## config.mk

```make
export PLATFORM = ihp-sg13g2
export DESIGN_NAME = gen_stream_arbiter_flat
export DESIGN_NICKNAME = d
export VERILOG_FILES = /design/src/rtl/gen_arb_pkg.sv /design/src/rtl/gen_stream_arbiter_if.sv /design/src/rtl/gen_stream_arbiter_rr_arbiter.sv /design/src/rtl/gen_stream_arbiter.sv /design/src/flat_wrapper.sv
export SDC_FILE = /design/constraint.sdc
export NUM_CORES = 1
export LEC_CHECK = 0
export BUFFER_PORTS_ARGS = -buffer_cell sg13g2_buf_2
export CAP_MARGIN = 0
export CORE_ASPECT_RATIO = 1.4
export CORE_UTILIZATION = 44
export CTS_CLUSTER_SIZE = 7
export DETAILED_ROUTE_END_ITERATION = 8
export PLACE_DENSITY = 0.8
export SKIP_LAST_GASP = 1
export SYNTH_ARGS = -nofsm -noshare
export SYNTH_HDL_FRONTEND = slang
export SYNTH_SLANG_ARGS = --single-unit
```

## constraint.sdc

```tcl
create_clock -name clock -period 1.35 [get_ports clock]
set_clock_uncertainty 0.1 [all_clocks]
set_input_delay 0.0675 -clock clock [delete_from_list [all_inputs] [get_ports clock]]
set_output_delay 0.0675 -clock clock [all_outputs]
set_load 0.01 [all_outputs]
```

## src/rtl/gen_arb_pkg.sv

```systemverilog
// Shared types and width helpers for the streaming
// generator arbiter and its round-robin picker.
package gen_arb_pkg;

   typedef enum logic [1:0] {
      IDLE   = 2'd0,
      LOAD   = 2'd1,
      STREAM = 2'd2,
      CLEAR  = 2'd3
   } arb_state_t;

   // Never returns 0 so a 1-entry field still gets a bit.
   function automatic int clog2_min1(input int v);
      return (v > 1) ? $clog2(v) : 1;
   endfunction

endpackage

```

## src/rtl/gen_stream_arbiter_if.sv

```systemverilog
// Client-fabric and generator-core signal bundle of the
// stream arbiter; master is the arbiter's own view.
interface gen_arb_if
   import gen_arb_pkg::*;
#(
   parameter int N  = 4,
   parameter int DW = 32
);
   localparam int IW = clog2_min1(N);

   logic [N-1:0]    req;
   logic [N*DW-1:0] req_n;
   logic [N-1:0]    cl_ready;
   logic [N-1:0]    cl_valid;
   logic [N-1:0]    cl_done;
   logic [DW-1:0]   cl_data;
   logic [IW-1:0]   grant_id;
   logic            busy;
   logic            trunc;
   logic [DW-1:0]   gen_n;
   logic            gen_start;
   logic            gen_clear;
   logic            gen_ready;
   logic            gen_valid;
   logic            gen_done;
   logic [DW-1:0]   gen_out;

   modport master (
      input  req, req_n, cl_ready,
      input  gen_valid, gen_done, gen_out,
      output cl_valid, cl_done, cl_data,
      output grant_id, busy, trunc,
      output gen_n, gen_start, gen_clear, gen_ready
   );

   modport slave (
      output req, req_n, cl_ready,
      output gen_valid, gen_done, gen_out,
      input  cl_valid, cl_done, cl_data,
      input  grant_id, busy, trunc,
      input  gen_n, gen_start, gen_clear, gen_ready
   );

endinterface

```

## src/rtl/gen_stream_arbiter_rr_arbiter.sv

```systemverilog
// Combinational round-robin picker: lowest requesting
// index at or after the pointer wins.
module rr_arbiter #(
   parameter int N  = 4,
   parameter int IW = 2
) (
   input  logic [N-1:0]  req_i,
   input  logic [IW-1:0] ptr_i,
   output logic [IW-1:0] gnt_id_o,
   output logic          any_o
);

   logic found;
   int   j;

   assign any_o = |req_i;

   always_comb begin
      gnt_id_o = '0;
      found    = 1'b0;
      j        = 0;
      for (int k = 0; k < N; k++) begin
         j = int'(ptr_i) + k;
         if (j >= N) j = j - N;
         if (!found && req_i[j]) begin
            gnt_id_o = IW'(j);
            found    = 1'b1;
         end
      end
   end

endmodule

```

## src/rtl/gen_stream_arbiter.sv

```systemverilog
// Shares one streaming generator among N clients:
// round-robin grant, argument load, routed stream, re-arm.
module gen_stream_arbiter
   import gen_arb_pkg::*;
#(
   parameter int N_CLIENTS = 4,
   parameter int DATA_W    = 32,
   parameter int MAX_BEATS = 1024
) (
   input logic       clock,
   input logic       reset,
   gen_arb_if.master bus
);

   localparam int IW = clog2_min1(N_CLIENTS);
   localparam int CW = clog2_min1(MAX_BEATS + 1);
   localparam logic [IW-1:0] LAST_ID = IW'(N_CLIENTS - 1);
   localparam logic [CW-1:0] WD_LIM  = CW'(MAX_BEATS - 1);

   arb_state_t        state_q, state_d;
   logic [IW-1:0]     ptr_q, ptr_d;
   logic [IW-1:0]     gid_q, gid_d;
   logic [CW-1:0]     cnt_q, cnt_d;
   logic [DATA_W-1:0] gen_n_q, gen_n_d;
   logic              trunc_q, trunc_d;

   logic [IW-1:0]        win_id;
   logic                 win_any;
   logic                 stream;
   logic                 xfer;
   logic                 at_lim;
   logic [N_CLIENTS-1:0] own;

   rr_arbiter #(
      .N  (N_CLIENTS),
      .IW (IW)
   ) u_rr (
      .req_i    (bus.req),
      .ptr_i    (ptr_q),
      .gnt_id_o (win_id),
      .any_o    (win_any)
   );

   assign stream = (state_q == STREAM);
   assign own    = N_CLIENTS'(1) << gid_q;
   assign at_lim = (cnt_q == WD_LIM);
   assign xfer   = stream & bus.gen_valid & bus.gen_ready;

   assign gen_n_d = (state_q == LOAD)
                  ? bus.req_n[int'(gid_q)*DATA_W +: DATA_W]
                  : gen_n_q;

   assign bus.busy      = (state_q != IDLE);
   assign bus.grant_id  = gid_q;
   assign bus.trunc     = trunc_q;
   assign bus.gen_start = (state_q == LOAD);
   assign bus.gen_clear = (state_q == CLEAR);
   assign bus.gen_n     = gen_n_d;
   assign bus.gen_ready = stream & bus.cl_ready[gid_q];
   assign bus.cl_data   = stream ? bus.gen_out : '0;
   assign bus.cl_valid  = (stream & bus.gen_valid) ? own : '0;
   // Watchdog limit forces the last-beat flag on the capped beat.
   assign bus.cl_done   = (stream & bus.gen_valid &
                           (bus.gen_done | at_lim)) ? own : '0;

   always_comb begin
      state_d = state_q;
      ptr_d   = ptr_q;
      gid_d   = gid_q;
      cnt_d   = cnt_q;
      trunc_d = 1'b0;
      unique case (state_q)
         IDLE: begin
            if (win_any) begin
               gid_d   = win_id;
               ptr_d   = (win_id == LAST_ID) ? '0 : win_id + 1'b1;
               state_d = LOAD;
            end
         end
         LOAD: state_d = STREAM;
         STREAM: begin
            if (xfer) begin
               cnt_d = cnt_q + 1'b1;
               if (bus.gen_done) begin
                  state_d = CLEAR;
               end else if (at_lim) begin
                  trunc_d = 1'b1;
                  state_d = CLEAR;
               end
            end
         end
         CLEAR: begin
            cnt_d   = '0;
            state_d = IDLE;
         end
         default: state_d = IDLE;
      endcase
   end

   always_ff @(posedge clock or posedge reset) begin
      if (reset) begin
         state_q <= IDLE;
         ptr_q   <= '0;
         gid_q   <= '0;
         cnt_q   <= '0;
         gen_n_q <= '0;
         trunc_q <= 1'b0;
      end else begin
         state_q <= state_d;
         ptr_q   <= ptr_d;
         gid_q   <= gid_d;
         cnt_q   <= cnt_d;
         gen_n_q <= gen_n_d;
         trunc_q <= trunc_d;
      end
   end

endmodule
```

## src/flat_wrapper.sv

```systemverilog
// flat-port wrapper written by rule: the top's interface ports become plain ports
module gen_stream_arbiter_flat import gen_arb_pkg::*;
#(
   parameter int N_CLIENTS = 4,
   parameter int DATA_W    = 32,
   parameter int MAX_BEATS = 1024
)
  (clock, reset, bus_req, bus_req_n, bus_cl_ready, bus_gen_valid, bus_gen_done, bus_gen_out, bus_cl_valid, bus_cl_done, bus_cl_data, bus_grant_id, bus_busy, bus_trunc, bus_gen_n, bus_gen_start, bus_gen_clear, bus_gen_ready);
  gen_arb_if bus_i ();
  input logic clock;
  input logic reset;
  input wire logic [$bits(bus_i.req)-1:0] bus_req;
  input wire logic [$bits(bus_i.req_n)-1:0] bus_req_n;
  input wire logic [$bits(bus_i.cl_ready)-1:0] bus_cl_ready;
  input wire logic [$bits(bus_i.gen_valid)-1:0] bus_gen_valid;
  input wire logic [$bits(bus_i.gen_done)-1:0] bus_gen_done;
  input wire logic [$bits(bus_i.gen_out)-1:0] bus_gen_out;
  output wire logic [$bits(bus_i.cl_valid)-1:0] bus_cl_valid;
  output wire logic [$bits(bus_i.cl_done)-1:0] bus_cl_done;
  output wire logic [$bits(bus_i.cl_data)-1:0] bus_cl_data;
  output wire logic [$bits(bus_i.grant_id)-1:0] bus_grant_id;
  output wire logic [$bits(bus_i.busy)-1:0] bus_busy;
  output wire logic [$bits(bus_i.trunc)-1:0] bus_trunc;
  output wire logic [$bits(bus_i.gen_n)-1:0] bus_gen_n;
  output wire logic [$bits(bus_i.gen_start)-1:0] bus_gen_start;
  output wire logic [$bits(bus_i.gen_clear)-1:0] bus_gen_clear;
  output wire logic [$bits(bus_i.gen_ready)-1:0] bus_gen_ready;
  assign bus_i.req = bus_req;
  assign bus_i.req_n = bus_req_n;
  assign bus_i.cl_ready = bus_cl_ready;
  assign bus_i.gen_valid = bus_gen_valid;
  assign bus_i.gen_done = bus_gen_done;
  assign bus_i.gen_out = bus_gen_out;
  assign bus_cl_valid = bus_i.cl_valid;
  assign bus_cl_done = bus_i.cl_done;
  assign bus_cl_data = bus_i.cl_data;
  assign bus_grant_id = bus_i.grant_id;
  assign bus_busy = bus_i.busy;
  assign bus_trunc = bus_i.trunc;
  assign bus_gen_n = bus_i.gen_n;
  assign bus_gen_start = bus_i.gen_start;
  assign bus_gen_clear = bus_i.gen_clear;
  assign bus_gen_ready = bus_i.gen_ready;
  gen_stream_arbiter #(.N_CLIENTS(N_CLIENTS), .DATA_W(DATA_W), .MAX_BEATS(MAX_BEATS)) u_core (.clock(clock), .reset(reset), .bus(bus_i));
endmodule
```

## ihp-sg13g2_excerpts/config.mk

```make
# Some lines of ihp-sg13g2/config.mk
# A value set with ?= is a default, which the design's own settings replace.
export DONT_USE_CELLS += \
sg13g2_lgcp_1 \
sg13g2_sighold \
sg13g2_slgcp_1 \
sg13g2_dfrbp_2
export CORE_MARGIN ?= 17.5
export PLACE_DENSITY ?= 0.65
export MIN_ROUTING_LAYER    ?= Metal2
export MAX_ROUTING_LAYER    ?= Metal5
```

## ihp-sg13g2_excerpts/tech.lef

```lef
# Some lines of ihp-sg13g2/lef/sg13g2_tech.lef
LAYER Metal2
  TYPE ROUTING ;
  DIRECTION VERTICAL ;
  PITCH 0.48 ;
  WIDTH 0.20 ;
END Metal2
LAYER Metal3
  TYPE ROUTING ;
  DIRECTION HORIZONTAL ;
  PITCH 0.42 ;
  WIDTH 0.20 ;
END Metal3
LAYER Metal4
  TYPE ROUTING ;
  DIRECTION VERTICAL ;
  PITCH 0.48 ;
  WIDTH 0.20 ;
END Metal4
LAYER Metal5
  TYPE ROUTING ;
  DIRECTION HORIZONTAL ;
  PITCH 0.42 ;
  WIDTH 0.20 ;
END Metal5
# Some lines of ihp-sg13g2/lef/sg13g2_stdcell.lef
SITE CoreSite
  CLASS CORE ;
  SIZE 0.48 BY 3.78 ;
END CoreSite
```

## ihp-sg13g2_excerpts/setRC.tcl

```tcl
# Some lines of ihp-sg13g2/setRC.tcl
# Resistance in kohm and capacitance in pF, per um of wire. Final timing uses extracted values instead.
set_layer_rc -layer Metal2 -resistance 2.53519E-03 -capacitance 1.69121E-04
set_layer_rc -layer Metal3 -resistance 1.54329E-03 -capacitance 1.82832E-04
set_layer_rc -layer Metal4 -resistance 6.31424E-04 -capacitance 1.66454E-04
set_layer_rc -layer Metal5 -resistance 6.84051E-04 -capacitance 8.57431E-05
set_wire_rc -signal -resistance 2.07259E-03 -capacitance 1.73072E-04
set_wire_rc -clock -resistance 2.48603E-03 -capacitance 1.44812E-04
```

## ihp-sg13g2_excerpts/cells.lib

```liberty
/* Excerpt of the cell library that the flow read, with its values unchanged. It holds, for a
   selection of cell families, the type with the most total area after synthesis of run 1. Some
   cells of the worst setup path after layout of run 1 are included. Some of that path's arcs have
   their delay table, in full. Further tables are examples, with their first few index points only.
   Other cells, attributes and tables are omitted. */
/* ihp-sg13g2/lib/sg13g2_stdcell_typ_1p20V_25C.lib */
library (sg13g2_stdcell_typ_1p20V_25C) {
  delay_model : table_lookup;
  capacitive_load_unit (1,pf);
  leakage_power_unit : "1pW";
  time_unit : "1ns";
  voltage_unit : "1V";
  nom_temperature : 25;
  nom_voltage : 1.2;
  operating_conditions (sg13g2_stdcell_typ_1p20V_25C) {
    process : 1;
    temperature : 25;
    voltage : 1.2;
  }
  lu_table_template (TIMING_DELAY_7x7ds1) {
    variable_1 : input_net_transition;
    variable_2 : total_output_net_capacitance;
  }
  power_lut_template (passive_POWER_7x1ds1) {
    variable_1 : input_transition_time;
  }
  cell (sg13g2_and2_1) {
    area : 9.072;
    cell_leakage_power : 137.61;
    pin (X) {
      direction : "output";
      function : "(A*B)";
    }
    pin (A) {
      direction : "input";
      capacitance : 0.00254256;
      rise_capacitance : 0.00254437;
      fall_capacitance : 0.00254074;
    }
    pin (B) {
      direction : "input";
      capacitance : 0.00253612;
      rise_capacitance : 0.0025895;
      fall_capacitance : 0.00248274;
    }
  }
  cell (sg13g2_and3_1) {
    area : 12.7008;
    pin (X) {
      direction : "output";
      function : "(A*B*C)";
      timing () {
        related_pin : "A";
        timing_sense : positive_unate;
        timing_type : combinational;
        cell_rise (TIMING_DELAY_7x7ds1) {
          index_1 ("0.0186, 0.0966, 0.174, 0.3294, 0.6408, 1.263, 2.5074");
          index_2 ("0.001, 0.0234, 0.039, 0.0648, 0.108, 0.18, 0.3");
          values ( \
            "0.0899004, 0.165508, 0.209471, 0.281288, 0.400776, 0.599982, 0.93139", \
            "0.1217, 0.197818, 0.242069, 0.313883, 0.43344, 0.632438, 0.963896", \
            "0.144849, 0.222502, 0.266775, 0.338806, 0.458543, 0.657591, 0.989024", \
            "0.178454, 0.258423, 0.302779, 0.374426, 0.494357, 0.693771, 1.02473", \
            "0.226037, 0.313478, 0.357944, 0.429448, 0.548757, 0.747438, 1.07902", \
            "0.290366, 0.391842, 0.437284, 0.509197, 0.628273, 0.826591, 1.15729", \
            "0.379862, 0.503933, 0.553789, 0.627627, 0.746553, 0.945485, 1.27672" \
          );
        }
      }
    }
    pin (A) {
      direction : "input";
      capacitance : 0.00253572;
      rise_capacitance : 0.0025286;
      fall_capacitance : 0.00254283;
    }
    pin (B) {
      direction : "input";
      capacitance : 0.00251441;
      rise_capacitance : 0.00255653;
      fall_capacitance : 0.00247229;
    }
    pin (C) {
      direction : "input";
      capacitance : 0.00252248;
      rise_capacitance : 0.00257661;
      fall_capacitance : 0.00246835;
    }
  }
  cell (sg13g2_dfrbpq_1) {
    area : 48.9888;
    cell_leakage_power : 510.516;
    pin (Q) {
      direction : "output";
      function : "IQ";
    }
    pin (CLK) {
      direction : "input";
      capacitance : 0.00276968;
      rise_capacitance : 0.00296935;
      fall_capacitance : 0.00253673;
      internal_power () {
        rise_power (passive_POWER_7x1ds1) {
          index_1 ("0.0186, 0.0966");
          values ( \
            "0.0110468, 0.0106605" \
          );
        }
      }
    }
    pin (D) {
      direction : "input";
      capacitance : 0.00141962;
      rise_capacitance : 0.00140953;
      fall_capacitance : 0.00142972;
    }
    pin (RESET_B) {
      direction : "input";
      capacitance : 0.00508666;
      rise_capacitance : 0.00509659;
      fall_capacitance : 0.00507838;
    }
    ff (IQ,IQN) {
      clear : "RESET_B'";
      clocked_on : "CLK";
      next_state : "D";
    }
  }
  cell (sg13g2_dfrbpq_2) {
    area : 50.8032;
    pin (Q) {
      direction : "output";
      function : "IQ";
      timing () {
        related_pin : "CLK";
        timing_sense : non_unate;
        timing_type : rising_edge;
        cell_rise (TIMING_DELAY_7x7ds1) {
          index_1 ("0.0186, 0.0966, 0.174, 0.3294, 0.6408, 1.263, 2.5074");
          index_2 ("0.001, 0.0468, 0.078, 0.1296, 0.216, 0.36, 0.6");
          values ( \
            "0.167479, 0.239245, 0.282804, 0.354412, 0.474129, 0.673521, 1.006", \
            "0.205028, 0.276785, 0.320311, 0.392013, 0.511729, 0.711206, 1.04357", \
            "0.230715, 0.302456, 0.345941, 0.417511, 0.537241, 0.736556, 1.0695", \
            "0.269105, 0.340814, 0.384362, 0.455974, 0.575667, 0.774967, 1.10725", \
            "0.3243, 0.396061, 0.439583, 0.511148, 0.630938, 0.830225, 1.16242", \
            "0.400433, 0.47233, 0.515871, 0.587529, 0.707205, 0.906748, 1.23883", \
            "0.502744, 0.575123, 0.618683, 0.690349, 0.810033, 1.00941, 1.34157" \
          );
        }
      }
    }
    pin (CLK) {
      direction : "input";
      capacitance : 0.00277906;
      rise_capacitance : 0.00297907;
      fall_capacitance : 0.00254571;
    }
    pin (D) {
      direction : "input";
      capacitance : 0.00142328;
      rise_capacitance : 0.00141333;
      fall_capacitance : 0.00143324;
    }
    pin (RESET_B) {
      direction : "input";
      capacitance : 0.00513072;
      rise_capacitance : 0.00514108;
      fall_capacitance : 0.00512209;
    }
    ff (IQ,IQN) {
      clear : "RESET_B'";
      clocked_on : "CLK";
      next_state : "D";
    }
  }
  cell (sg13g2_mux4_1) {
    area : 38.1024;
    cell_leakage_power : 464.975;
    pin (X) {
      direction : "output";
      function : "(A0*(!S0*!S1))+(A1*(S0*!S1))+(A2*(!S0*S1))+(A3*(S0*S1))";
    }
    pin (A0) {
      direction : "input";
      capacitance : 0.0027824;
      rise_capacitance : 0.00282588;
      fall_capacitance : 0.00273892;
    }
    pin (A1) {
      direction : "input";
      capacitance : 0.00275974;
      rise_capacitance : 0.00280055;
      fall_capacitance : 0.00271894;
    }
    pin (A2) {
      direction : "input";
      capacitance : 0.00278105;
      rise_capacitance : 0.0028228;
      fall_capacitance : 0.0027393;
    }
    pin (A3) {
      direction : "input";
      capacitance : 0.00284281;
      rise_capacitance : 0.00288339;
      fall_capacitance : 0.00280222;
    }
    pin (S0) {
      direction : "input";
      capacitance : 0.00824878;
      rise_capacitance : 0.00983066;
      fall_capacitance : 0.0066669;
    }
    pin (S1) {
      direction : "input";
      capacitance : 0.00501805;
      rise_capacitance : 0.0050733;
      fall_capacitance : 0.0049628;
    }
  }
}
```

Cells and area after synthesis of run 1, for the excerpt's cell types
{"lib_cell": "dfrbpq_1", "count": 50, "total_area_um2": 2449.4}
{"lib_cell": "mux4_1", "count": 33, "total_area_um2": 1257.4}
{"lib_cell": "and2_1", "count": 40, "total_area_um2": 362.9}
{"lib_cell": "and3_1", "count": 2, "total_area_um2": 25.4}
{"lib_cell": "other types (24)", "count": 140, "total_area_um2": 1618.3}
{"lib_cell": "total", "count": 265, "total_area_um2": 5713.4}

Slew, load and delay along the final worst setup path of run 1
Extracted parasitics: loads include the wires, and delays are computed at the effective capacitance, not at the whole load.
{"block": "layout_launch", "path_type": "register -> output", "launch_clk_at_ns": 0.2300}
{"lib_cell": "dfrbpq_2", "arc": "CLK to Q", "edges": "rise to rise", "wire_delay_in_ns": 0.0000, "input_transition_ns": 0.0493, "output_load_pF": 0.0155, "arc_delay_ns": 0.2048, "out_arrival_ns": 0.4348}
{"lib_cell": "and4_1", "arc": "C to X", "edges": "rise to rise", "wire_delay_in_ns": 0.0002, "input_transition_ns": 0.0444, "output_load_pF": 0.0124, "arc_delay_ns": 0.1872, "out_arrival_ns": 0.6222}
{"lib_cell": "and2_1", "arc": "B to X", "edges": "rise to rise", "wire_delay_in_ns": 0.0002, "input_transition_ns": 0.0729, "output_load_pF": 0.0111, "arc_delay_ns": 0.1236, "out_arrival_ns": 0.7460}
{"lib_cell": "and3_1", "arc": "A to X", "edges": "rise to rise", "wire_delay_in_ns": 0.0001, "input_transition_ns": 0.0570, "output_load_pF": 0.0110, "arc_delay_ns": 0.1395, "out_arrival_ns": 0.8855}
{"lib_cell": "a21oi_2", "arc": "A2 to Y", "edges": "rise to fall", "wire_delay_in_ns": 0.0001, "input_transition_ns": 0.0613, "output_load_pF": 0.0186, "arc_delay_ns": 0.0952, "out_arrival_ns": 0.9808}
{"lib_cell": "nor2b_1", "arc": "A to Y", "edges": "fall to rise", "wire_delay_in_ns": 0.0002, "input_transition_ns": 0.0729, "output_load_pF": 0.0037, "arc_delay_ns": 0.0685, "out_arrival_ns": 1.0495}
{"lib_cell": "buf_2", "arc": "A to X", "edges": "rise to rise", "wire_delay_in_ns": 0.0000, "input_transition_ns": 0.0583, "output_load_pF": 0.0178, "arc_delay_ns": 0.1009, "out_arrival_ns": 1.1504}
{"block": "layout_path_end", "t_arrival_ns": 1.1507, "t_required_ns": 1.1825, "setup_slack_ns": 0.0318}

==> qor.log, run 1 <==
INFO  timing         drv_fanout=0
INFO  timing         fmax=758.6MHz
INFO  worst_setup_path cp_cell_sequence=and4_1, and2_1, and3_1, a21oi_2, nor2b_1, buf_2
INFO  detailed_routing metal4_length=527um
INFO  floorplan      pin_count=251
INFO  clock_network  tritoncts.num_buffers=9
INFO  layout         post-route-cell-area=8845um2
INFO  detailed_routing metal3WireLength=8.545mm
INFO  floorplan      std_cell_rows=35
INFO  logic_synthesis syn_nets=437
INFO  global_routing globalRouteTotalUtil=0.1043
INFO  place          numPortBuffers=250
INFO  detailed_routing detail-route-antenna-nets=0
INFO  min_path       worst_hold_path.num_cells=3
INFO  floorplan      die_area=22300um2
INFO  place          placer_congestion=0.6561
INFO  worst_setup_path worstRegToRegCells=6
INFO  logic_synthesis portion_of_netlist_area_occupied_by_mux_cells=0.3312
INFO  timing         tightestPinTransition=0.2264ns
INFO  global_routing total_global_routing_overflow=0
INFO  worst_setup_path critPathMaxFanout=5
INFO  timing         finalHoldViolations=0
INFO  timing         total_negative_slack=0ns
INFO  worst_setup_path worstSetupPathType=flip-flop to output pin
INFO  logic_synthesis number_of_distinct_library_cell_variants_in_the_gate_level_netlist_after_synthesis=28
INFO  timing         report.final.setup_viol=0
INFO  global_routing grt_start_max_net_pins=9
INFO  detailed_routing detail_route.drc_violations=0
INFO  logic_synthesis flops_latches_synth=50
INFO  place          placed_area=8156um2
INFO  worst_setup_path timing.critical_path.from_type=flip-flop
INFO  logic_synthesis synth.avg_cell_area=21.56um2
INFO  power          power.combinational.fraction=0.556
INFO  worst_setup_path crit_slowest_cell=dfrbpq_2
INFO  worst_setup_path critical-path-max-stage-delay=0.20ns
INFO  place          dpl_worst_slack=0.1237ns
INFO  layout         antenna_cells_inserted=0
INFO  timing         fin_hold_ws=0.08740ns
INFO  clock_network  clock_sink_count=50
INFO  power          power.net_switching=2.365mW
INFO  power          share_clk_of_total_power=0.072
INFO  power          vdd_ir_drop_max=7341uV
INFO  floorplan      floorplan.die.width=131.3um
INFO  floorplan      well_tap_count=0
INFO  power          cell_area_power_density=936.1nW/um2
INFO  layout         post_route_cells_drive_above_1_share=0.5060
INFO  logic_synthesis synthesis_warning_total=1
INFO  logic_synthesis synthSimpleGateAreaFrac=0.1362
INFO  logic_synthesis main_combinational_cell_family_by_area_after_synthesis=multiplexers
INFO  power          p_int=5.915mW
INFO  layout         finalCoreUtilization=0.6964
INFO  power          power.total=8.280mW
INFO  place          dp.final_hpwl=15.16mm
INFO  floorplan      floorplan.core_area=12700um2
INFO  logic_synthesis synth_compound_area_frac=0.05555
INFO  timing         grt_setup_unrepaired=true
INFO  clock_network  clk_pin_slew=0.05ns
INFO  worst_setup_path cp.required=1.18ns
INFO  worst_setup_path worst-endpoint-arrival=1.15ns
INFO  global_routing antenna_found_initial=0
INFO  detailed_routing vias_per_cell=5.583
INFO  clock_network  cts_tree=done
INFO  layout         finish.cell_count_without_fillers=585
INFO  power          static-leakage-power=318.8nW
INFO  logic_synthesis syn_inst=265
INFO  power          swShare=0.2856
INFO  detailed_routing drt_first_pass_iters=4
INFO  layout         finalNetCount=753
INFO  layout         area_growth_syn_to_layout=54.81%
INFO  timing         period_needed=1.318ns
INFO  timing         slew_headroom=0.9097
INFO  flow_run       max_cap_viol_count=0
INFO  timing         final_max_slew_viol_count=0
INFO  worst_setup_path cp-end-kind=output pin
INFO  clock_network  cts.root.buffer_cell=buf_4
INFO  clock_network  cts_buffer_depth=2
INFO  timing         worst_case_setup_margin_in_the_final_layout=0.03182ns
INFO  detailed_routing metal2Wirelength=9.426mm
INFO  place          place.detailed.instances=538
INFO  logic_synthesis synth-xor-area-share=0.002541
INFO  min_path       min-delay-path-class=input port to flip-flop
INFO  floorplan      die_h=169.8um
INFO  outcome        outcome=finished, final reports clean
INFO  clock_network  htreeDepth=3
INFO  logic_synthesis yosysSeqAreaShare=0.4287
INFO  detailed_routing routedWlPerCell=31.62um
INFO  logic_synthesis mappedNetlistArea=5714um2
INFO  detailed_routing drt-initial-drc-count=267
INFO  detailed_routing routed_wirelength=18.50mm
INFO  power          power.share.sequential=0.372
INFO  timing         post-route-period-util=0.9764
INFO  detailed_routing routed-via-count=3266
INFO  floorplan      initial_utilization=0.4499
INFO  global_routing grt_first_pass_wirelength=25.06mm
INFO  clock_network  clkLatencyLatePin=0.23ns
INFO  global_routing first_global_vias=3247
-- cell usage in the layout (no fill, tap or decap), types with 4 or more instances in the layout --
| cell type | netlist | routed |
|---|---|---|
| o21ai_1 | 8 | 8 |
| nand2_1 | 5 | 5 |
| mux4_1 | 33 | 33 |
| a21oi_1 | 18 | 17 |
| nor2_1 | 12 | 12 |
| mux2_1 | 35 | 35 |
| dfrbpq_1 | 50 | 42 |
| inv_1 | 9 | 15 |
| buf_2 | 7 | 254 |
| dfrbpq_2 | 0 | 8 |
| a22oi_1 | 4 | 4 |
| buf_4 | 1 | 15 |
| buf_1 | 9 | 48 |
| and2_1 | 40 | 40 |
| nor2b_1 | 6 | 4 |
| buf_8 | 1 | 13 |
-- power groups by stage --
| stage | clock network, mW | logic [mW] | registers (mW) |
|---|---|---|---|
| 4_1_cts | 0.603 | 4.26 | 3.07 |
| 5_1_grt | 0.664 | 4.91 | 3.12 |
| 2_1_floorplan | 0 | 2.67 | 3.02 |
| 3_5_place_dp | 0 | 4.11 | 3.08 |
| 3_3_place_gp | 0 | 4.01 | 3.06 |
| 6_report | 0.595 | 4.61 | 3.08 |
-- path summary, 6_finish.rpt --
check / slack [ns] / from / end
worst max-delay path: 0.03 / u_core.cnt_q[1] / bus_cl_done[1]
worst min-delay path: 0.09 / bus_req_n[44] / u_core.gen_n_q[12]
worst max register to register: 0.10 / u_core.bus.grant_id[1] / u_core.cnt_q[6]
worst min register to register: 0.20 / u_core.cnt_q[1] / u_core.cnt_q[1]
max in group asynchronous: 0.65 / reset / u_core.gen_n_q[12]
min in group asynchronous: 0.11 / reset / u_core.bus.trunc
-- logic make-up after synthesis --
kind of cell	after synthesis
AO/OA/AOI/OAI	33
XOR/XNOR	1
buffers and inverters	28
flip-flops	50
multiplexers	68
AND/OR/NAND/NOR	85
-- Yosys cell counts (all sizes together) --
library cell  instances  area [um2]
a21o                  3       38.10
a21oi                18       163.3
a22oi                 4       43.39
and2                 40       362.9
and3                  2       25.40
and4                  3       43.55
buf                  19       212.3
dfrbpq               50        2449
inv                   9       48.99
mux2                 35       635.0
mux4                 33        1257
nand2                 5       36.29
nand2b                3       27.22
nand3                 3       27.22
nand3b                2       25.40
nand4                 1       10.89
nor2                 12       87.09
nor2b                 7       67.13
nor3                  3       27.22
nor4                  1       10.89
o21ai                 8       72.58
or2                   3       27.22
xor2                  1       14.52
-- layout make-up --
cell class | count | area [um2]
clock buffer | 9 | 130.6
clock inverter | 6 | 32.66
fill | 579 | 3856
inverter | 9 | 48.99
multi-input combinational | 187 | 3016
sequential | 50 | 2464
timing repair buffer | 324 | 3153
-- layer usage --
layer,share of wire,vias up,track usage
Metal5,0,-,0
Metal3,0.46,92,0.1699
Metal4,0.028,0,0
Metal1,-,1686,-
Metal2,0.51,1488,0.2587
-- sequential cells by signal, summed over array words and instances, names as in the netlist --
name / count
u_core.gen_n_q: 32
u_core.state_q: 2
u_core.bus.grant_id: 2
u_core.bus.trunc: 1
u_core.ptr_q: 2
u_core.cnt_q: 11
-- critical path, delay by kind of cell, from the launching register on --
family / cells / cell delay (ns)
and+or+nand+nor: 4 / 0.52
AOI/OAI and AO/OA: 1 / 0.10
buffers and inverters: 1 / 0.10
DFF: 1 / 0.20
-- repair_timing --
action / 4_1_cts / 5_1_grt
pin swaps: 3 / 4
setup buffers: 2 / 29
setup endpoints to repair: 56 / 57
hold buffers: 1 / 0
endpoints found under the hold margin: 1 / 0
gates resized for setup: 26 / 21
Note: power is estimated with default switching activity, not from simulation.
==> run 2, diff against run 1 <==
ABC_AREA = 1   (was unset)
==> qor.log, run 2 <==
INFO  outcome        outcome=finished, violations left
INFO  outcome        violations=setup timing
INFO  logic_synthesis yosys.area.top_type=dfrbpq_1
INFO  detailed_routing vias_per_cell=6.781 [+21%]
INFO  logic_synthesis synthSimpleGateAreaFrac=0.2470 [+0.1107]
INFO  place          placed_area=8308um2 [+1.9%]
INFO  timing         slew_headroom=0.8921 [-0.01755]
INFO  floorplan      std_cell_rows=35 [unchanged]
INFO  worst_setup_path worstRegToRegCells=13 [+7]
INFO  detailed_routing detail_route.drc_violations=0 [unchanged]
INFO  logic_synthesis syn_nets=596 [+36%]
INFO  detailed_routing routed_wirelength=30.59mm [+65%]
INFO  layout         largest_registers=u_core.gen_n_q (32), u_core.cnt_q (11)
INFO  logic_synthesis synth-xor-area-share=0.005053 [+0.002513]
INFO  global_routing gr-usage-metal3=0.1966 [+0.02672]
INFO  flow_run       max_cap_viol_count=0 [unchanged]
INFO  global_routing globalRouteTotalUtil=0.1329 [+0.02860]
INFO  logic_synthesis yosysSeqAreaShare=0.4264 [-0.002347]
INFO  clock_network  cts.root.buffer_cell=buf_4
INFO  detailed_routing routed-via-count=5764 [+76%]
INFO  layout         multiInputGateArea=2970um2 [-1.5%]
INFO  layout         antenna_cells_inserted=0 [unchanged]
INFO  floorplan      floorplan.die.width=131.6um [+0.21%]
INFO  layout         finalNetCount=1018 [+35%]
INFO  floorplan      well_tap_count=0 [unchanged]
INFO  worst_setup_path timing.critical_path.from=u_core.cnt_q[1]
INFO  clock_network  clk_pin_slew=0.06ns [about the same]
INFO  worst_setup_path critPathMaxFanout=2 [-3]
INFO  logic_synthesis syn_inst=424 [+60%]
INFO  global_routing gr-usage-metal2=0.3451 [+0.08644]
INFO  worst_setup_path worst-endpoint-arrival=1.75ns [+0.60 ns]
INFO  place          dpl_worst_slack=-0.04642ns [-0.1701 ns]
INFO  worst_setup_path timing.critical_path.from_type=flip-flop
INFO  global_routing grt_first_pass_wirelength=32.54mm [+30%]
INFO  global_routing grt_start_max_net_pins=9 [unchanged]
INFO  logic_synthesis synth_area_leaders=dfrbpq_1, nor2b_1, a221oi_1
INFO  min_path       worst_hold_path.num_cells=3 [unchanged]
INFO  global_routing first_global_vias=4495 [+38%]
INFO  clock_network  cts_tree=done
INFO  timing         post-route-period-util=1.286 [+0.3095]
INFO  layout         layout_commonest_cell=buf_2
INFO  logic_synthesis number_of_distinct_library_cell_variants_in_the_gate_level_netlist_after_synthesis=23 [-18%]
INFO  timing         tightestPinTransition=0.2704ns [+0.04400 ns]
INFO  timing         period_needed=1.736ns [+0.4178 ns]
INFO  clock_network  htreeDepth=3 [unchanged]
INFO  timing         grt_setup_unrepaired=true
INFO  min_path       min-delay-path-class=input port to flip-flop
INFO  detailed_routing detail-route-antenna-nets=0 [unchanged]
INFO  place          numPortBuffers=250 [unchanged]
INFO  detailed_routing drt_first_pass_iters=5 [+1]
INFO  floorplan      floorplan.core_area=12700um2 [unchanged]
INFO  timing         worst_case_setup_margin_in_the_final_layout=-0.3860ns [-0.4178 ns]
INFO  logic_synthesis mappedNetlistArea=5746um2 [+0.57%]
INFO  power          vdd_ir_drop_max=9613uV [+31%]
INFO  global_routing grt.busiest_layer=Metal2
INFO  logic_synthesis synthesis_warning_total=1 [unchanged]
INFO  power          cell_area_power_density=977.0nW/um2 [+4.4%]
INFO  min_path       timing.hold.worst_endpoint=u_core.gen_n_q[12]
INFO  worst_setup_path cp-end-kind=flip-flop
INFO  layout         registers.top_by_ff_count=u_core.gen_n_q
INFO  layout         post_route_cells_drive_above_1_share=0.4459 [-0.06010]
INFO  min_path       worst_hold_startpoint=bus_req_n[76]
INFO  layout         fillCellCount=373 [-36%]
INFO  layout         register_area=2464um2 [unchanged]
INFO  timing         finalHoldViolations=0 [unchanged]
INFO  floorplan      pin_count=251 [unchanged]
INFO  layout         post-route-cell-area=10760um2 [+22%]
INFO  worst_setup_path r2r_slack=-0.39ns [-0.49 ns]
INFO  worst_setup_path rr_endpoint=u_core.cnt_q[9]
INFO  logic_synthesis synth.top_cells.by_count=nor2b_1, inv_1, dfrbpq_1, a21oi_1, nand2_1
INFO  worst_setup_path worst_r2r_startpoint=u_core.cnt_q[1]
INFO  timing         report.final.setup_viol=57 [+57]
INFO  timing         fmax=576.0MHz [-24%]
INFO  timing         final_max_slew_viol_count=0 [unchanged]
INFO  logic_synthesis flops_latches_synth=50 [unchanged]
INFO  logic_synthesis synth_compound_area_frac=0.2325 [+0.1770]
INFO  detailed_routing routedWlPerCell=35.98um [+14%]
INFO  layout         area_growth_syn_to_layout=87.24%
INFO  floorplan      die_h=170.2um [+0.23%]
INFO  clock_network  cts_buffer_depth=2 [unchanged]
INFO  floorplan      initial_utilization=0.4524 [+0.002571]
INFO  timing         drv_fanout=0 [unchanged]
INFO  logic_synthesis most_frequent_cell_after_synthesis=nor2b_1
INFO  logic_synthesis portion_of_netlist_area_occupied_by_mux_cells=0 [-0.3312]
INFO  layout         layout_common_cells=buf_2, buf_1, nor2b_1, inv_1, dlygate4sd3_1
INFO  place          dp.final_hpwl=17.12mm [+13%]
INFO  logic_synthesis synth.avg_cell_area=13.55um2 [-37%]
INFO  clock_network  tritoncts.num_buffers=9 [unchanged]
INFO  floorplan      die_area=22400um2 [+0.43%]
INFO  logic_synthesis synth_flop_cell=dfrbpq_1
INFO  worst_setup_path cp.required=1.36ns [+0.18 ns]
INFO  global_routing global_route.usage.metal4=0.01177 [+0.01177]
INFO  clock_network  clock_sink_count=50 [unchanged]
INFO  global_routing antenna_found_initial=0 [unchanged]
INFO  place          placer_congestion=0.6221 [-5.2%]
INFO  logic_synthesis main_combinational_cell_family_by_area_after_synthesis=simple AND/OR/NAND/NOR gates
INFO  worst_setup_path worstSetupPathType=flip-flop to flip-flop
INFO  clock_network  clkLatencyLatePin=0.24ns [about the same]
INFO  logic_synthesis synth.top_cell.area_share=0.4264 [-0.002347]
INFO  layout         number_of_flip_flops_under_the_largest_register_name=32 [unchanged]
INFO  detailed_routing drt-initial-drc-count=678 [+150%]
INFO  global_routing total_global_routing_overflow=0 [unchanged]
INFO  power          static-leakage-power=258.5nW [-19%]
[run 2: cell count changes in the layout (fill, tap and decap cells not counted), sizes merged, moves of 30 or more]
cell         previous run  this run
mux2                   35         0
nor2b                   7        70
nand2                   5        47
and2                   40         0
dlygate4sd3             1        43
inv                    15        67
a22oi                   4        36
a221oi                  0        30
mux4                   33         0
buf                   332       398
[run 2: worst max-delay path by stage]
stage | to | slack, ns | depth (start not counted)
6_report | u_core.cnt_q[9] | -0.39 | 13
5_1_grt | u_core.cnt_q[9] | -0.44 | 13
4_1_cts | bus_cl_done[2] | -0.18 | 9
3_5_place_dp | u_core.ptr_q[1] | -0.05 | 11
3_3_place_gp | bus_cl_done[0] | 0.08 | 9
2_1_floorplan | u_core.bus.grant_id[0] | 0.10 | 1
[run 2: timing repair]
| item | 4_1_cts | 5_1_grt |
|---|---|---|
| setup buffers | 30 | 57 |
| pin swaps | 18 | 70 |
| gates resized for setup | 53 | 111 |
| endpoints found under the setup margin | 41 | 87 |
| hold buffers | 41 | 3 |
| endpoints found under the hold margin | 27 | 2 |
[run 2: cell type report]
type                       count  share of cell area
timing repair buffer         433              0.4449
multi-input combinational    291              0.2761
sequential                    50              0.2290
inverter                      61             0.03491
clock buffer                   9             0.01214
clock inverter                 6            0.003035
[run 2: metrics by stage]
step | utilization | TNS, ns | total power, mW | instances | hold WS (ns)
after detailed placement | 0.6541 | -0.05188 | 7.141 | 711 | 0.1109
final | 0.8471 | -5.897 | 10.51 | 850 | 0.04002
after floorplan | - | 0 | 5.289 | 424 | 0.02335
after CTS | 0.7539 | -1.041 | 8.233 | 797 | 0.0001875
after global placement | 0.6541 | 0 | 7.003 | 711 | 0.1121
after global routing | 0.8471 | -10.69 | 10.89 | 850 | 0.03832
[run 2: logic make-up (layout without fill, tap and decap cells)]
group / after synthesis / after routing
flip-flops: 50 / 50
AND/OR/NAND/NOR: 168 / 168
buffers and inverters: 83 / 509
AO/OA/AOI/OAI: 121 / 121
XOR/XNOR: 2 / 2
[run 2: per-layer routing]
| layer | routed length [um] | share of wire |
|---|---|---|
| Metal2 | 13350 | 0.44 |
| Metal4 | 4971 | 0.16 |
| Metal3 | 12100 | 0.40 |
| Metal5 | 168 | 0.0055 |
[run 2: critical path, stage by stage (launching register included)]
cell and delay [ns]:
dfrbpq_2 0.21, nand2_2 0.07, nor3_2 0.13, nand4_1 0.21, nor3_2 0.16, buf_1 0.11, buf_1 0.08, buf_1 0.09
buf_1 0.07, buf_1 0.08, buf_1 0.08, buf_1 0.09, a21oi_2 0.07, nor2_1 0.08
[run 2: power by group]
part / switching, mW / internal (mW)
sequential: 0.272 / 2.95
combinational: 3.54 / 3.11
clock: 0.376 / 0.260
